## src/rtl/reg_write_arbiter.sv

```systemverilog
// rtl/reg_write_arbiter.sv - round-robin write arbiter for the register bank write port (optional burst lock: ARB_LOCK_EN)
module reg_write_arbiter #(
  parameter int NUM_REQ  = 4,
  parameter int ADDR_W   = 4,
  parameter int DATA_W   = 16,
  parameter int MAX_LOCK = 8
) (
  input  logic                      inClk,
  input  logic                      inClr,
  input  logic [NUM_REQ-1:0]        inReq,
  input  logic [NUM_REQ*ADDR_W-1:0] inAddr,
  input  logic [NUM_REQ*DATA_W-1:0] inData,
  input  logic [NUM_REQ-1:0]        inLock,
  output logic [NUM_REQ-1:0]        outGnt,
  output logic                      outWrEn,
  output logic [ADDR_W-1:0]         outWrAddr,
  output logic [DATA_W-1:0]         outWrData,
  output logic                      outLocked
);

  localparam int IDX_W = (NUM_REQ > 1) ? $clog2(NUM_REQ) : 1;
  localparam logic [IDX_W-1:0] LAST_REQ = IDX_W'(NUM_REQ - 1);

  typedef enum logic {
    IDLE   = 1'b0,
    LOCKED = 1'b1
  } stateT;

  stateT            state;
  stateT            stateNxt;
  logic [IDX_W-1:0] lastIdx;
  logic [IDX_W-1:0] lastIdxNxt;

  // Round-robin search result
  logic             found;
  logic [IDX_W-1:0] winIdx;
  int               rrIdx;

  // Grant selection for the coming edge
  logic             doGrant;
  logic             arbitrate;
  logic [IDX_W-1:0] selIdx;

  logic [NUM_REQ-1:0] gntNxt;
  logic               wrEnNxt;
  logic [ADDR_W-1:0]  wrAddrNxt;
  logic [DATA_W-1:0]  wrDataNxt;

`ifdef ARB_LOCK_EN
  localparam logic [7:0] LOCK_MAX = 8'(MAX_LOCK);
  logic [7:0] lockCnt;
  logic [7:0] lockCntNxt;
`else
  // Lock inputs have no effect in this build; keep them visibly consumed.
  logic unusedLock;
  assign unusedLock = ^{inLock, 8'(MAX_LOCK)};
`endif

  // Find the first requester after the last winner, wrapping around
  always_comb begin
    found  = 1'b0;
    winIdx = lastIdx;
    rrIdx  = 0;
    for (int j = 1; j <= NUM_REQ; j++) begin
      rrIdx = (int'(lastIdx) + j) % NUM_REQ;
      if (!found && inReq[IDX_W'(rrIdx)]) begin
        found  = 1'b1;
        winIdx = IDX_W'(rrIdx);
      end
    end
  end

  // Next-state, pointer, lock count and registered-output values
  always_comb begin
    stateNxt   = state;
    lastIdxNxt = lastIdx;
    doGrant    = 1'b0;
    arbitrate  = 1'b0;
    selIdx     = lastIdx;
`ifdef ARB_LOCK_EN
    lockCntNxt = lockCnt;
`endif

    case (state)
      IDLE: arbitrate = 1'b1;
`ifdef ARB_LOCK_EN
      LOCKED: begin
        if (lockCnt == LOCK_MAX) begin
          // Burst exhausted: this edge is an ordinary round-robin edge
          // starting after the owner, so the owner ranks lowest.
          stateNxt  = IDLE;
          arbitrate = 1'b1;
        end else begin
          // Only the owner can write; an owner idle cycle still uses up
          // one slot of the burst.
          if (inReq[lastIdx]) begin
            doGrant = 1'b1;
            selIdx  = lastIdx;
          end
          if (!inLock[lastIdx]) begin
            stateNxt = IDLE;
          end else begin
            lockCntNxt = lockCnt + 8'd1;
          end
        end
      end
`endif
      default: stateNxt = IDLE;
    endcase

    if (arbitrate && found) begin
      doGrant    = 1'b1;
      selIdx     = winIdx;
      lastIdxNxt = winIdx;
`ifdef ARB_LOCK_EN
      if (inLock[winIdx]) begin
        stateNxt   = LOCKED;
        lockCntNxt = 8'd1;
      end
`endif
    end

    // Address/data hold their last value when no write is issued.
    gntNxt    = '0;
    wrEnNxt   = doGrant;
    wrAddrNxt = outWrAddr;
    wrDataNxt = outWrData;
    for (int i = 0; i < NUM_REQ; i++) begin
      if (doGrant && (selIdx == IDX_W'(i))) begin
        gntNxt[i] = 1'b1;
        wrAddrNxt = inAddr[i*ADDR_W +: ADDR_W];
        wrDataNxt = inData[i*DATA_W +: DATA_W];
      end
    end
  end

  // State, pointer and write-port registers; reset drops any in-flight write
  always_ff @(posedge inClk or posedge inClr) begin
    if (inClr) begin
      state     <= IDLE;
      lastIdx   <= LAST_REQ;
      outGnt    <= '0;
      outWrEn   <= 1'b0;
      outWrAddr <= '0;
      outWrData <= '0;
    end else begin
      state     <= stateNxt;
      lastIdx   <= lastIdxNxt;
      outGnt    <= gntNxt;
      outWrEn   <= wrEnNxt;
      outWrAddr <= wrAddrNxt;
      outWrData <= wrDataNxt;
    end
  end

`ifdef ARB_LOCK_EN
  // Burst length counter, meaningful only while LOCKED
  always_ff @(posedge inClk or posedge inClr) begin
    if (inClr) begin
      lockCnt <= 8'd0;
    end else begin
      lockCnt <= lockCntNxt;
    end
  end

  assign outLocked = (state == LOCKED);
`else
  assign outLocked = 1'b0;
`endif

endmodule
```

## config.mk

```make
export PLATFORM = ihp-sg13g2
export DESIGN_NAME = reg_write_arbiter
export DESIGN_NICKNAME = d
export VERILOG_FILES = /design/src/rtl/reg_write_arbiter.sv
export SDC_FILE = /design/constraint.sdc
export NUM_CORES = 1
export LEC_CHECK = 0
export BUFFER_PORTS_ARGS = -buffer_cell sg13g2_buf_2
export CAP_MARGIN = 20
export CORE_MARGIN = 20
export CORE_UTILIZATION = 46
export DETAILED_ROUTE_END_ITERATION = 8
export PLACE_DENSITY = 0.82
export SYNTH_ARGS = -nofsm -noshare
export SYNTH_HDL_FRONTEND = slang
export SYNTH_SLANG_ARGS = --single-unit
```

## constraint.sdc

```tcl
create_clock -name inClk -period 1.9 [get_ports inClk]
set_clock_uncertainty 0.15 [all_clocks]
set_input_delay 0.38 -clock inClk [delete_from_list [all_inputs] [get_ports inClk]]
set_output_delay 0.38 -clock inClk [all_outputs]
set_load 0.02 [all_outputs]
```

## ihp-sg13g2_excerpts/config.mk

```make
# From ihp-sg13g2/config.mk (excerpt)
# The design's config.mk overrides what is set with ?=.
export DONT_USE_CELLS += \
sg13g2_lgcp_1 \
sg13g2_sighold \
sg13g2_slgcp_1 \
sg13g2_dfrbp_2
export CORE_MARGIN ?= 17.5
export PLACE_DENSITY ?= 0.65
export MIN_ROUTING_LAYER    ?= Metal2
export MAX_ROUTING_LAYER    ?= Metal5
```

## ihp-sg13g2_excerpts/tech.lef

```lef
# From ihp-sg13g2/lef/sg13g2_tech.lef (excerpt)
LAYER Metal2
  TYPE ROUTING ;
  DIRECTION VERTICAL ;
  PITCH 0.48 ;
  WIDTH 0.20 ;
END Metal2
LAYER Metal3
  TYPE ROUTING ;
  DIRECTION HORIZONTAL ;
  PITCH 0.42 ;
  WIDTH 0.20 ;
END Metal3
LAYER Metal4
  TYPE ROUTING ;
  DIRECTION VERTICAL ;
  PITCH 0.48 ;
  WIDTH 0.20 ;
END Metal4
LAYER Metal5
  TYPE ROUTING ;
  DIRECTION HORIZONTAL ;
  PITCH 0.42 ;
  WIDTH 0.20 ;
END Metal5
# From ihp-sg13g2/lef/sg13g2_stdcell.lef (excerpt)
SITE CoreSite
  CLASS CORE ;
  SIZE 0.48 BY 3.78 ;
END CoreSite
```

## ihp-sg13g2_excerpts/setRC.tcl

```tcl
# From ihp-sg13g2/setRC.tcl (excerpt)
# kohm/um and pF/um, for estimates until the routed wires are extracted.
set_layer_rc -layer Metal2 -resistance 2.53519E-03 -capacitance 1.69121E-04
set_layer_rc -layer Metal3 -resistance 1.54329E-03 -capacitance 1.82832E-04
set_layer_rc -layer Metal4 -resistance 6.31424E-04 -capacitance 1.66454E-04
set_layer_rc -layer Metal5 -resistance 6.84051E-04 -capacitance 8.57431E-05
set_wire_rc -signal -resistance 2.07259E-03 -capacitance 1.73072E-04
set_wire_rc -clock -resistance 2.48603E-03 -capacitance 1.44812E-04
```

## ihp-sg13g2_excerpts/cells.lib

```liberty
/* Parts of the Liberty data used for synthesis and timing (excerpt, values as in the source).
   Cells: for some kinds of gate, the type with the most instances after synthesis of the first run.
   Some cells of the worst setup path after layout of the first run are included. Delay tables are
   given for some arcs of that path. Of an arc's conditions, only those that set its delay on the
   path are kept. Further tables are examples, with their first few index points only. Everything
   else is left out. */
/* ihp-sg13g2/lib/sg13g2_stdcell_typ_1p20V_25C.lib */
library (sg13g2_stdcell_typ_1p20V_25C) {
  delay_model : table_lookup;
  capacitive_load_unit (1,pf);
  leakage_power_unit : "1pW";
  time_unit : "1ns";
  voltage_unit : "1V";
  nom_temperature : 25;
  nom_voltage : 1.2;
  operating_conditions (sg13g2_stdcell_typ_1p20V_25C) {
    process : 1;
    temperature : 25;
    voltage : 1.2;
  }
  power_lut_template (POWER_7x7ds1) {
    variable_1 : input_transition_time;
    variable_2 : total_output_net_capacitance;
  }
  lu_table_template (TIMING_DELAY_7x7ds1) {
    variable_1 : input_net_transition;
    variable_2 : total_output_net_capacitance;
  }
  power_lut_template (passive_POWER_7x1ds1) {
    variable_1 : input_transition_time;
  }
  cell (sg13g2_a21o_1) {
    area : 12.7008;
    pin (X) {
      direction : "output";
      function : "((A1*A2)+B1)";
      timing () {
        related_pin : "A2";
        timing_sense : positive_unate;
        timing_type : combinational;
        when : "!B1";
        cell_rise (TIMING_DELAY_7x7ds1) {
          index_1 ("0.0186, 0.0966, 0.174, 0.3294, 0.6408, 1.263, 2.5074");
          index_2 ("0.001, 0.0234, 0.039, 0.0648, 0.108, 0.18, 0.3");
          values ( \
            "0.0846909, 0.155278, 0.199183, 0.271057, 0.390935, 0.59023, 0.922085", \
            "0.117911, 0.188922, 0.232824, 0.304773, 0.424575, 0.62442, 0.95584", \
            "0.142171, 0.214277, 0.258252, 0.330322, 0.450171, 0.649512, 0.981379", \
            "0.17877, 0.252846, 0.296815, 0.3688, 0.488619, 0.687889, 1.01985", \
            "0.232075, 0.311295, 0.355585, 0.427341, 0.546953, 0.74658, 1.07855", \
            "0.304253, 0.394796, 0.439326, 0.510855, 0.629981, 0.829792, 1.16153", \
            "0.400099, 0.509819, 0.556676, 0.629451, 0.749362, 0.949057, 1.28164" \
          );
        }
      }
    }
    pin (A1) {
      direction : "input";
      capacitance : 0.00271758;
    }
    pin (A2) {
      direction : "input";
      capacitance : 0.00280734;
    }
    pin (B1) {
      direction : "input";
      capacitance : 0.00263163;
    }
  }
  cell (sg13g2_a221oi_1) {
    area : 14.5152;
    cell_leakage_power : 157.856;
    pin (Y) {
      direction : "output";
      function : "!((A1*A2)+(B1*B2)+C1)";
    }
    pin (A1) {
      direction : "input";
      capacitance : 0.00296655;
    }
    pin (A2) {
      direction : "input";
      capacitance : 0.00300247;
    }
    pin (B1) {
      direction : "input";
      capacitance : 0.00292453;
    }
    pin (B2) {
      direction : "input";
      capacitance : 0.00302059;
    }
    pin (C1) {
      direction : "input";
      capacitance : 0.0028559;
    }
  }
  cell (sg13g2_buf_2) {
    area : 9.072;
    pin (X) {
      direction : "output";
      function : "A";
      timing () {
        related_pin : "A";
        timing_sense : positive_unate;
        timing_type : combinational;
        cell_rise (TIMING_DELAY_7x7ds1) {
          index_1 ("0.0186, 0.0966, 0.174, 0.3294, 0.6408, 1.263, 2.5074");
          index_2 ("0.001, 0.0468, 0.078, 0.1296, 0.216, 0.36, 0.6");
          values ( \
            "0.0560683, 0.126202, 0.169967, 0.241918, 0.362315, 0.562233, 0.895548", \
            "0.0935084, 0.164723, 0.20844, 0.280341, 0.400506, 0.601202, 0.934418", \
            "0.117733, 0.190429, 0.234213, 0.306203, 0.42641, 0.626761, 0.960431", \
            "0.152792, 0.229717, 0.272788, 0.344359, 0.46425, 0.664215, 0.997503", \
            "0.200937, 0.287749, 0.330368, 0.401223, 0.520785, 0.719891, 1.05289", \
            "0.26609, 0.368462, 0.411913, 0.48229, 0.601108, 0.800279, 1.13212", \
            "0.354724, 0.48041, 0.528316, 0.600564, 0.719995, 0.917843, 1.24889" \
          );
        }
      }
    }
    pin (A) {
      direction : "input";
      capacitance : 0.00261926;
    }
  }
  cell (sg13g2_dfrbpq_1) {
    area : 48.9888;
    cell_leakage_power : 510.516;
    pin (Q) {
      direction : "output";
      function : "IQ";
      timing () {
        related_pin : "CLK";
        timing_sense : non_unate;
        timing_type : rising_edge;
        cell_rise (TIMING_DELAY_7x7ds1) {
          index_1 ("0.0186, 0.0966, 0.174, 0.3294, 0.6408, 1.263, 2.5074");
          index_2 ("0.001, 0.0234, 0.039, 0.0648, 0.108, 0.18, 0.3");
          values ( \
            "0.156312, 0.221556, 0.264872, 0.336742, 0.456284, 0.655461, 0.98727", \
            "0.193883, 0.259702, 0.303134, 0.374646, 0.494267, 0.693571, 1.02603", \
            "0.219552, 0.28525, 0.328671, 0.400172, 0.519756, 0.718981, 1.05283", \
            "0.258003, 0.323679, 0.367198, 0.438686, 0.558207, 0.75734, 1.0894", \
            "0.313349, 0.378983, 0.422406, 0.494019, 0.613563, 0.812697, 1.14462", \
            "0.389671, 0.455303, 0.498808, 0.570266, 0.689911, 0.889149, 1.22102", \
            "0.492522, 0.55849, 0.601935, 0.673454, 0.793027, 0.992345, 1.32417" \
          );
        }
      }
    }
    pin (CLK) {
      direction : "input";
      capacitance : 0.00276968;
      internal_power () {
        rise_power (passive_POWER_7x1ds1) {
          index_1 ("0.0186, 0.0966, 0.174");
          values ( \
            "0.0110468, 0.0106605, 0.0106869" \
          );
        }
      }
    }
    pin (D) {
      direction : "input";
      capacitance : 0.00141962;
    }
    pin (RESET_B) {
      direction : "input";
      capacitance : 0.00508666;
    }
    ff (IQ,IQN) {
      clear : "RESET_B'";
      clocked_on : "CLK";
      next_state : "D";
    }
  }
  cell (sg13g2_inv_1) {
    area : 5.4432;
    cell_leakage_power : 63.0032;
    pin (Y) {
      direction : "output";
      function : "!(A)";
      internal_power () {
        related_pin : "A";
        rise_power (POWER_7x7ds1) {
          index_1 ("0.0186, 0.0966, 0.174");
          index_2 ("0.001, 0.0234, 0.039");
          values ( \
            "0.00151837, 0.00195253, 0.00194656", \
            "0.00151792, 0.00171085, 0.00178751", \
            "0.0017014, 0.00165515, 0.00170146" \
          );
        }
      }
    }
    pin (A) {
      direction : "input";
      capacitance : 0.00286745;
    }
  }
  cell (sg13g2_o21ai_1) {
    area : 9.072;
    cell_leakage_power : 126.64;
    pin (Y) {
      direction : "output";
      function : "!((A1+A2)*B1)";
    }
    pin (A1) {
      direction : "input";
      capacitance : 0.00337155;
    }
    pin (A2) {
      direction : "input";
      capacitance : 0.0033406;
    }
    pin (B1) {
      direction : "input";
      capacitance : 0.00320963;
    }
  }
}
```

-- Use of the excerpt's cells after synthesis of the first run
- cells by type (library cell ; number ; area (um^2)):
    inv_1 ; 66 ; 359.3
    dfrbpq_1 ; 27 ; 1322.7
    o21ai_1 ; 24 ; 217.7
    a221oi_1 ; 21 ; 304.8
    a21o_1 ; 1 ; 12.7
    buf_2 ; 1 ; 9.1
    other types (15) ; 74 ; 901.7
    all cells ; 214 ; 3128.0

-- Cell delays on the worst setup path of the routed design of the first run
With extracted wires. A load is pins plus wire; the timer also models wire resistance, so a delay can differ from the table's value at that load.
- path kind: register to register
- clock arrival at the launching flip-flop: 0.1874 ns
- arc by arc (library cell ; timing arc ; edge in and out ; input wire delay (ns) ; input slew (ns) ; load capacitance (pF) ; arc delay (ns) ; output arrival (ns)):
    dfrbpq_1 ; CLK -> Q ; rise -> rise ; 0.0000 ; 0.0456 ; 0.0189 ; 0.2214 ; 0.4089
    buf_1 ; A -> X ; rise -> rise ; 0.0001 ; 0.0842 ; 0.0206 ; 0.1355 ; 0.5445
    a21o_1 ; A2 -> X ; rise -> rise ; 0.0003 ; 0.0920 ; 0.0066 ; 0.1336 ; 0.6784
    a21oi_2 ; A2 -> Y ; rise -> fall ; 0.0000 ; 0.0414 ; 0.0038 ; 0.0550 ; 0.7335
    o21ai_1 ; A2 -> Y ; fall -> rise ; 0.0000 ; 0.0411 ; 0.0098 ; 0.1294 ; 0.8628
    buf_2 ; A -> X ; rise -> rise ; 0.0000 ; 0.1286 ; 0.0480 ; 0.1767 ; 1.0396
    buf_8 ; A -> X ; rise -> rise ; 0.0006 ; 0.1051 ; 0.0532 ; 0.1166 ; 1.1568
    mux2_1 ; S -> X ; rise -> fall ; 0.0015 ; 0.0416 ; 0.0043 ; 0.1581 ; 1.3164
    a221oi_1 ; B2 -> Y ; fall -> rise ; 0.0000 ; 0.0379 ; 0.0044 ; 0.1446 ; 1.4611
- arrival: 1.4611 ns
- data required time: 1.7957 ns
- slack: 0.3346 ns

==> reports/metrics.yaml, run 1 <==
hp-class: "primary input to register"
grt.total_usage_pct: 7.65
maxSlewViolCount: 0
first_iter_violations: 93
min_delay_path_depth: 3
grt_pass1_vias: 1799
hpwl_mm: 7.40
path_class: "register to register"
tap_cells: 0
layout.nets: 431
setup_violations: 0
drv_cap: 0
hold_violations: 0
clockBufferDepth: 2
portBuffers: 110
cp_max_fo: 8
cpPeakStageDelay_ns: 0.22
cp.required_ns: 1.80
fin_setup_tns_ns: 0
gp_congestion: 0.537
cp-end-kind: "register"
drive_above_1_share_pct: 35.0
synth_nets: 304
clock-sinks: 27
antenna_found_initial: 0
clk_pin_slew_ns: 0.05
hold_slack_ns: 0.208
r2r_setup_slack_ns: 0.33
cts_setup_buffers: 0
crit_chain: "buf_1 > a21o_1 > a21oi_2 > o21ai_1 > buf_2 > buf_8 > mux2_1 > a221oi_1"
grt.overflow.total: 0
fmaxAchievable_ghz: 0.639
grt_max_degree: 9
num_antenna_cells: 0
final_cell_mix: "111 x buf_2, 67 x inv_1, 27 x dfrbpq_1"
cts_tree: "built"
initial_core_util_pct: 48.0
ys_seq_elements: 27
wl_per_cell_um: 24.9
post_cts_resized: 0
startpoint_type: "register"
rr_worst_depth: 8
final_antenna_net_count: 0
drc: 0
vias: 1783
die_w_um: 122
final_common_cell: "buf_2"
vdd_ir_drop_max_v: 0.00407
syn_avg_cell_area_um2: 14.6
yosys_warnings: 1
cts_hold_buf: 0
die_y_um: 122
clkLatencyLatePin_ns: 0.19
dieArea_um2: 15000
pin_count: 116
drt_wl_total_mm: 8.45
outcome: "finished clean"
layout_min_cycle_time_ns: 1.57
worstHoldEndpoint: "outWrData[10]"
ys_seq_area_share_pct: 42.3
min_from: "inData[58]"
yosysUniqueCellTypes: 21
r2r_end: "outWrAddr[2]"
max-slew-margin-rel_pct: 85.6
htreeDepth: 2
fin_crit_sh_pct: 82.4
cts_made_buffers: 5
p_leak_uw: 0.168
grt_pass1_wl_mm: 12.7
vias_per_cell: 5.24
grt_setup_unrepaired: "no"
dr.pass1.iters: 4
cp.arrival_ns: 1.46
critPathSlowestCell: "dfrbpq_1"
netlist_area_um2: 3130
rr_startpoint: "lastIdx[0]"
tightest_slew_ns: 0.361
power.density_nw_per_um2: 527
coreArea_um2: 6520
row_count: 21
area_growth_syn_to_layout_pct: 35.2
syn_inst: 214
drv_fanout: 0
clockRootBuffer: "buf_4"
-- worst max-delay path by stage --
stage	from	end	slack [ns]	cells past startpoint
4_1_cts	lastIdx[0]	outWrData[0]	0.33	8
5_1_grt	lastIdx[0]	outWrData[9]	0.18	7
6_report	lastIdx[0]	outWrAddr[2]	0.33	8
2_1_floorplan	inReq[3]	outWrAddr[0]	0.44	6
3_3_place_gp	inReq[1]	outWrData[2]	0.20	8
3_5_place_dp	inReq[1]	outWrData[2]	0.17	8
-- routing by layer --
layer / track usage, % / share of wire, % / vias to the layer above / routed length [um]
Metal1: - / - / 962 / -
Metal3: 9.01 / 32 / 69 / 2740
Metal4: 0.559 / 5.2 / 2 / 438
Metal5: 0 / 0.012 / - / 1
Metal2: 23.0 / 62 / 750 / 5270
-- per-stage QoR --
step | setup WS [ns] | instances | power (uW) | area (um2) | utilization, %
finish | 0.335 | 340 | 2230 | 4230 | 64.9
global route | 0.177 | 340 | 2340 | 4230 | 64.9
CTS | 0.329 | 340 | 2250 | 4230 | 64.9
detailed placement | 0.166 | 334 | 2040 | 4150 | 63.7
global placement | 0.199 | 334 | 2020 | 4150 | 63.7
floorplan | 0.440 | 214 | 1740 | 3130 | -
-- logic make-up (layout without fill, tap and decap cells) --
kind of cell / count (synthesis) / after routing / synth area share [%]
mux: 21 / 21 / 12.2
other cells: 1 / 1 / 0.232
simple gates: 35 / 35 / 9.80
buf+inv: 79 / 205 / 16.6
compound gates: 51 / 51 / 18.8
flops: 27 / 27 / 42.3
-- where the power goes --
part           internal (uW)  switching, uW
registers               1080           69.7
logic                    431            442
clock network           98.8            111
-- flip-flops by register name, summed over array words and instances (netlist names) --
name	count
outGnt	4
outWrData	16
outWrEn	1
outWrAddr	4
lastIdx	2
-- worst max-delay path, delay by kind of cell (launching register included) --
kind                   cells  cell delay [ns]
buffers and inverters      3             0.44
AO/OA/AOI/OAI              4             0.46
flip-flops                 1             0.22
multiplexers               1             0.16
-- final cells by class --
type	count	area, um2
Fill cell	354	2290
Sequential cell	27	1320
Multi-Input combinational cell	107	1280
Timing Repair Buffer	133	1180
Inverter	66	359
Clock buffer	5	72.6
Tie cell	1	7.26
Clock inverter	1	5.44
-- cell usage after synthesis --
cell	count	area share, %
buf_8	4	3.0
nand2b_1	21	6.1
nor3_1	2	0.58
nor2b_1	3	0.87
mux2_2	1	0.64
nor2_1	3	0.70
a21oi_1	3	0.87
o21ai_1	24	7.0
inv_1	66	11
tielo	1	0.23
and2_1	2	0.58
or2_1	1	0.29
buf_1	8	1.9
mux2_1	20	12
dfrbpq_1	27	42
a22oi_1	1	0.35
a21oi_2	1	0.46
nand2_1	3	0.70
buf_2	1	0.29
a21o_1	1	0.41
a221oi_1	21	9.7
No activity file was read; power rests on OpenSTA's default activity.
==> run 2: changes to the inputs <==
--- a/config.mk
+++ b/config.mk
@@ -5,10 +5,11 @@
 export SDC_FILE = /design/constraint.sdc
 export NUM_CORES = 1
 export LEC_CHECK = 0
+export ABC_AREA = 1
 export BUFFER_PORTS_ARGS = -buffer_cell sg13g2_buf_2
 export CAP_MARGIN = 20
 export CORE_MARGIN = 20
-export CORE_UTILIZATION = 46
+export CORE_UTILIZATION = 50
 export DETAILED_ROUTE_END_ITERATION = 8
 export PLACE_DENSITY = 0.82
 export SYNTH_ARGS = -nofsm -noshare
==> constraint.sdc (replaced) <==
create_clock -name inClk -period 1.6 [get_ports inClk]
set_clock_uncertainty 0.15 [all_clocks]
set_input_delay 0.32 -clock inClk [delete_from_list [all_inputs] [get_ports inClk]]
set_output_delay 0.32 -clock inClk [all_outputs]
set_load 0.02 [all_outputs]
==> run 2 against run 1 <==
The run now ends with setup timing unresolved. First-iteration DRC count grew 27%. Die area is 16% higher. Sequential cell count unchanged. Routed wire length is 26% higher. Clock-buffer cell count unchanged. Non-clock buffer count up 46. Via count grew 40%. Synthesized area rose by 35%. Setup slack worse by 0.45 ns. Global-route usage grew 0.78 points. Sequential share of layout area shrank 9.3 points. Fmax is 8.8% lower. Critical path type unchanged.
==> reports/metrics.yaml, run 2 <==
outcome: "complete, but fails checks"  # was finished clean
violations: "setup timing"
netlist_area_um2: 4240  # was 3130 um2
post_dp_cell_area_um2: 5700  # was 4150 um2
cts_made_buffers: 5  # unchanged
synth_ff_type: "dfrbpq_1"  # unchanged
cts_hold_buf: 0  # unchanged
synthTopCellsByArea: "dfrbpq_1 31%, a21oi_2 14%, nand2_2 13%"  # was dfrbpq_1 42%, mux2_1 12%, inv_1 11%
die_w_um: 132  # was 122 um
crit_path_start: "lastIdx[0]"  # unchanged
area_growth_syn_to_layout_pct: 42.3  # was 35.2%
rr_worst_depth: 17  # was 8
dr.pass1.iters: 4  # unchanged
place_ws_ns: -0.245  # was 0.166 ns
final_cell_mix: "123 x buf_2, 75 x nand2_2, 66 x inv_1"  # was 111 x buf_2, 67 x inv_1, 27 x dfrbpq_1
postLayoutCoreUtil_pct: 75.7  # was 64.9%
antenna_found_initial: 0  # unchanged
synth_mux_area_share_pct: 0  # was 12.2%
synth.top_cells.by_count: "76 x nand2_1, 66 x inv_1, 51 x nand2_2"  # was 66 x inv_1, 27 x dfrbpq_1, 24 x o21ai_1
grt_setup_unrepaired: "yes"  # was no
clockRootBuffer: "buf_4"  # unchanged
fin_crit_sh_pct: 107  # was 82.4%
yosys.area.top_type: "dfrbpq_1"  # unchanged
grt-busiest-layer: "Metal2"  # unchanged
crit_chain: "buf_8 > inv_8 > nand2_2 > nand2_2 > nand2_2 > nand2_2 > buf_2 > nor4_2 > nor2_2 > buf_2 > nor3_2 > buf_8 > buf_2 > a21oi_2 > nand2_2 > nand2_2 > nand2_2"  # was buf_1 > a21o_1 > a21oi_2 > o21ai_1 > buf_2 > buf_8 > mux2_1 > a221oi_1
grt_pass1_vias: 2650  # was 1799
fin_area_um2: 6030  # was 4230 um2
grt_util_metal2_pct: 20.2  # was 23.0%
r2r_setup_slack_ns: -0.12  # was 0.33 ns
critPathSlowestCell: "dfrbpq_2"  # was dfrbpq_1
synth_nets: 432  # was 304
syn_inst: 342  # was 214
yosys.area_share.simple_pct: 38.3  # was 9.80%
vias: 2489  # was 1783
drc: 0  # unchanged
synth.most_common_cell: "nand2_1"  # was inv_1
portBuffers: 110  # unchanged
fmaxAchievable_ghz: 0.582  # was 0.639 GHz
yosysTopAreaCellShare_pct: 31.2  # was 42.3%
htreeDepth: 2  # unchanged
synthXorXnorAreaFrac_pct: 0.685  # was 0%
endpoint: "outWrData[2]"  # was outWrAddr[2]
final_common_cell: "buf_2"  # unchanged
yosys_warnings: 1  # unchanged
fillerInstances: 388  # was 354
synth_comb_area_leader: "simple AND/OR/NAND/NOR gates"  # was compound AO/OA/AOI/OAI gates
worst_slack_ns: -0.117  # was 0.335 ns
gp_congestion: 0.623  # was 0.537
setup_violations: 20  # was 0
grtUsagemetal4_pct: 0.0270  # was 0.559%
ys_seq_area_share_pct: 31.2  # was 42.3%
ys_seq_elements: 27  # unchanged
cp_max_fo: 8  # unchanged
first_iter_violations: 118  # was 93
dieArea_um2: 17400  # was 15000 um2
cpPeakStageDelay_ns: 0.20  # was 0.22 ns
drive_above_1_share_pct: 55.4  # was 35.0%
drv_cap: 0  # unchanged
wl_metal2_mm: 5.42  # was 5.27 mm
clock-sinks: 27  # unchanged
largest_reg_flops: 16  # unchanged
synth_compound_area_share_pct: 14.3  # was 18.8%
layout.nets: 598  # was 431
clockBufferDepth: 2  # unchanged
grt.metal3_usage_pct: 14.2  # was 9.01%
tightest_slew_ns: 0.219  # was 0.361 ns
cts_tree: "built"  # unchanged
cp-end-kind: "register"  # unchanged
top_regs: "outWrData: 16 flops, outGnt: 4 flops, outWrAddr: 4 flops"  # unchanged
pin_count: 116  # unchanged
hp-class: "register to register"  # was primary input to register
largest_register: "outWrData"  # unchanged
layout_min_cycle_time_ns: 1.72  # was 1.57 ns
syn_avg_cell_area_um2: 12.4  # was 14.6 um2
clk_pin_slew_ns: 0.05  # about the same
cp.arrival_ns: 1.65  # was 1.46 ns
wl_per_cell_um: 21.1  # was 24.9 um
clkLatencyLatePin_ns: 0.20  # was 0.19 ns
tap_cells: 0  # unchanged
grt_pass1_wl_mm: 16.6  # was 12.7 mm
yosysUniqueCellTypes: 24  # was 21
coreArea_um2: 7970  # was 6520 um2
path_class: "register to register"  # unchanged
cp_common_cell: "nand2_2"
initial_core_util_pct: 53.2  # was 48.0%
grt.total_usage_pct: 8.43  # was 7.65%
max-slew-margin-rel_pct: 91.3  # was 85.6%
cp.required_ns: 1.53  # was 1.80 ns
hold_violations: 0  # unchanged
vias_per_cell: 4.91  # was 5.24
startpoint_type: "register"  # unchanged
dr_wl_metal4_um: 157  # was 438 um
row_count: 23  # was 21
rr_startpoint: "lastIdx[0]"  # unchanged
grt_max_degree: 9  # unchanged
final_antenna_net_count: 0  # unchanged
num_antenna_cells: 0  # unchanged
drt_wl_total_mm: 10.7  # was 8.45 mm
maxSlewViolCount: 0  # unchanged
r2r_end: "outWrData[2]"  # was outWrAddr[2]
drv_fanout: 0  # unchanged
metal3_length_mm: 5.10  # was 2.74 mm
die_y_um: 132  # was 122 um
hpwl_mm: 9.13  # was 7.40 mm
grt.overflow.total: 0  # unchanged
run 2: layer usage:
metal	part of all wire (%)	vias up
Metal1	-	1388
Metal2	51	1067
Metal3	48	34
Metal4	1.5	0
Metal5	0	-
run 2: how the worst min path moves through the flow:
stage                          to          start  cells past startpoint  slack [ns]
floorplan            outWrAddr[0]   outWrAddr[0]                      2        0.18
global placement     outWrData[4]   outWrData[4]                      2        0.13
detailed placement  outWrData[10]  outWrData[10]                      2        0.13
CTS                 outWrData[10]  outWrData[10]                      2        0.15
global route         outWrData[7]   outWrData[7]                      2        0.16
finish              outWrData[10]  outWrData[10]                      2        0.14
run 2: layout make-up:
cell class | instances | area [um2] | share of cell area, %
Clock buffer | 5 | 72.6 | 1.20
Clock inverter | 1 | 5.44 | 0.0902
Inverter | 68 | 386 | 6.41
Multi-Input combinational cell | 226 | 2350 | 39.0
Sequential cell | 27 | 1320 | 22.0
Tie cell | 1 | 7.26 | 0.120
Timing Repair Buffer | 179 | 1890 | 31.2
run 2: logic make-up (layout without fill, tap and decap cells):
logic type / count (synthesis) / after routing
flip-flops: 27 / 27
buffers and inverters: 88 / 253
XOR/XNOR: 2 / 2
other: 1 / 1
AND/OR/NAND/NOR: 181 / 181
AO/OA/AOI/OAI: 43 / 43
run 2: per-stage QoR:
step	hold slack [ns]	instances	TNS, ns
2_1_floorplan	0.184	342	0
3_3_place_gp	0.131	495	-3.18
3_5_place_dp	0.131	495	-4.52
4_1_cts	0.147	504	-1.60
5_1_grt	0.159	507	-4.31
6_report	0.143	507	-1.86
run 2: what timing repair did:
item,CTS,global route
setup endpoints to repair,20,23
setup buffers,3,3
gates resized for setup,16,33
pin swaps,2,7
cloned,0,0
run 2: worst max-delay path: cells and delay by family, from the launching register on:
| family | cells | cell delay, ns |
|---|---|---|
| buffers and inverters | 6 | 0.52 |
| AO/OA/AOI/OAI | 1 | 0.04 |
| AND/OR/NAND/NOR | 10 | 0.69 |
| flip-flops | 1 | 0.20 |
Power of run 2 is not shown: default switching activity piles up to over one toggle a cycle in this logic, so the estimate is an artifact.
==> run 3: changes to the inputs <==
--- a/config.mk
+++ b/config.mk
@@ -6,8 +6,9 @@
 export NUM_CORES = 1
 export LEC_CHECK = 0
 export ABC_AREA = 1
-export BUFFER_PORTS_ARGS = -buffer_cell sg13g2_buf_2
+export BUFFER_PORTS_ARGS = -buffer_cell sg13g2_buf_1
 export CAP_MARGIN = 20
+export CORE_ASPECT_RATIO = 1.1
 export CORE_MARGIN = 20
 export CORE_UTILIZATION = 50
 export DETAILED_ROUTE_END_ITERATION = 8
==> run 3 against run 2 <==
The flow still finishes with violations (setup timing). Critical path depth stayed put. Clock-buffer cell count did not move. Register-to-register slack got worse by 0.06 ns. Sequential share of layout area rose by 0.37 points. Setup slack worse by 0.060 ns. Global-route usage increased by 0.44 points. Critical endpoint is now outWrData[10].
==> reports/metrics.yaml, run 3 (synthesis results as in run 2) <==
tap_cells: 0  # unchanged
cpPeakStageDelay_ns: 0.19  # was 0.20 ns
clock-sinks: 27  # unchanged
area_growth_syn_to_layout_pct: 39.8  # was 42.3%
clockRootBuffer: "buf_4"  # unchanged
startpoint_type: "register"  # unchanged
layout_min_cycle_time_ns: 1.78  # was 1.72 ns
clockBufferDepth: 2  # unchanged
fin_cells: 510  # was 507
vias: 2579  # was 2489
drive_above_1_share_pct: 33.7  # was 55.4%
tightest_slew_ns: 0.257  # was 0.219 ns
grt.total_usage_pct: 8.87  # was 8.43%
dieArea_um2: 17500  # was 17400 um2
fin_area_um2: 5920  # was 6030 um2
cts_made_buffers: 5  # unchanged
first_iter_violations: 185  # was 118
maxSlewViolCount: 0  # unchanged
drv_cap: 0  # unchanged
fin_crit_sh_pct: 111  # was 107%
min_delay_path_depth: 2  # unchanged
seqCellArea_um2: 1320  # about the same
metal3_length_mm: 5.17  # was 5.10 mm
cts_hold_buf: 0  # unchanged
wl_metal2_mm: 5.77  # was 5.42 mm
top_regs: "outWrData: 16 flops, outGnt: 4 flops, outWrAddr: 4 flops"  # unchanged
layout.nets: 601  # was 598
place_inst: 483  # was 495
clk_pin_slew_ns: 0.05  # about the same
final_antenna_net_count: 0  # unchanged
cp.required_ns: 1.53  # about the same
initial_core_util_pct: 53.5  # was 53.2%
path_class: "register to register"  # unchanged
htreeDepth: 2  # unchanged
fillerInstances: 377  # was 388
final_cell_mix: "144 x buf_1, 77 x nand2_2, 65 x inv_1"  # was 123 x buf_2, 75 x nand2_2, 66 x inv_1
row_count: 24  # was 23
hpwl_mm: 9.18  # was 9.13 mm
max-slew-margin-rel_pct: 89.8  # was 91.3%
grt_setup_unrepaired: "yes"  # unchanged
grt_pass1_wl_mm: 17.1  # was 16.6 mm
hold_violations: 0  # unchanged
wl_per_cell_um: 22.4  # was 21.1 um
hold_slack_ns: 0.142  # was 0.143 ns
dr_wl_metal4_um: 501  # was 157 um
portBuffers: 110  # unchanged
violations: "setup timing"  # unchanged
drc: 0  # unchanged
pin_count: 116  # unchanged
grt_pass1_vias: 2620  # was 2650
gp_congestion: 0.609  # was 0.623
post_dp_cell_area_um2: 5400  # was 5700 um2
hp-class: "register to register"  # unchanged
fmaxAchievable_ghz: 0.563  # was 0.582 GHz
largest_reg_flops: 16  # unchanged
antenna_found_initial: 0  # unchanged
cp.arrival_ns: 1.70  # was 1.65 ns
multi_input_area_um2: 2360  # was 2350 um2
vias_per_cell: 5.06  # was 4.91
drv_fanout: 0  # unchanged
grt.overflow.total: 0  # unchanged
num_antenna_cells: 0  # unchanged
critPathSlowestCell: "dfrbpq_1"  # was dfrbpq_2
clkLatencyLatePin_ns: 0.19  # was 0.20 ns
fin_setup_tns_ns: -2.92  # was -1.86 ns
setup_violations: 20  # unchanged
final_common_cell: "buf_1"  # was buf_2
die_w_um: 128  # was 132 um
dr.pass1.iters: 4  # unchanged
coreArea_um2: 7930  # was 7970 um2
rr_worst_depth: 17  # unchanged
cp_max_fo: 8  # unchanged
grt_max_degree: 9  # unchanged
cp-end-kind: "register"  # unchanged
cts_tree: "built"  # unchanged
cp_common_cell: "nand2_2"  # unchanged
die_y_um: 137  # was 132 um
crit_chain: "buf_8 > inv_8 > nor2_2 > nor2_1 > nand2_1 > nand3_1 > nand2_2 > nand2_2 > nand2_2 > nor2_2 > nand2_2 > buf_8 > nand2_1 > nand3_1 > nand2_2 > nand2_2 > nand2_1"  # was buf_8 > inv_8 > nand2_2 > nand2_2 > nand2_2 > nand2_2 > buf_2 > nor4_2 > nor2_2 > buf_2 > nor3_2 > buf_8 > buf_2 > a21oi_2 > nand2_2 > nand2_2 > nand2_2
worst_slack_ns: -0.177  # was -0.117 ns
largest_register: "outWrData"  # unchanged
drt_wl_total_mm: 11.4  # was 10.7 mm
outcome: "complete, but fails checks"  # unchanged
## run 3: changes by cell type in the layout (fill, tap and decap cells not counted), moves of 2 or more
cell,previous run,this run
buf_1,31,144
buf_16,0,2
buf_2,123,13
buf_4,10,8
nand2_1,52,50
nand2_2,75,77
## run 3: area by class of cell
type                    count  area share (%)
flip-flops and latches     27            22.3
repair buffers            182            29.9
clock inverters             1          0.0919
inverters                  68            6.62
tie cells                   1           0.123
clock buffers               5            1.23
multi-input cells         226            39.8
## run 3: path summary, 6_finish.rpt
kind                         startpoint            end  slack [ns]
setup / recovery             lastIdx[0]  outWrData[10]       -0.18
max in group asynchronous         inClr     lastIdx[0]        0.67
min in group asynchronous         inClr  outWrData[15]        0.30
setup reg to reg             lastIdx[0]  outWrData[10]       -0.18
hold reg to reg            outWrData[2]   outWrData[2]        0.14
hold / removal             outWrData[2]   outWrData[2]        0.14
## run 3: what timing repair did
item                       4_1_cts  5_1_grt
setup buffers                    8       14
setup endpoints to repair       20       21
pin swaps                       11       20
resized for setup               23       32
## run 3: critical path: cells and delay by family, from the launching register on
| family | cells | cell delay [ns] |
|---|---|---|
| AND/OR/NAND/NOR | 14 | 1.06 |
| buffers and inverters | 3 | 0.24 |
| flip-flops | 1 | 0.19 |
## run 3: routing by layer
layer	vias up	part of all wire, %	track usage (%)
Metal5	-	0	0
Metal2	1109	50	22.4
Metal4	0	4.4	0.221
Metal3	76	45	13.9
Metal1	1394	-	-
## run 3: through the flow
stage,setup slack [ns],util (%)
2_1_floorplan,0.0172,-
3_3_place_gp,-0.175,68.1
3_5_place_dp,-0.284,68.1
4_1_cts,-0.0898,71.2
5_1_grt,-0.261,74.7
6_report,-0.177,74.7
Power of run 3 is left out for the same reason.
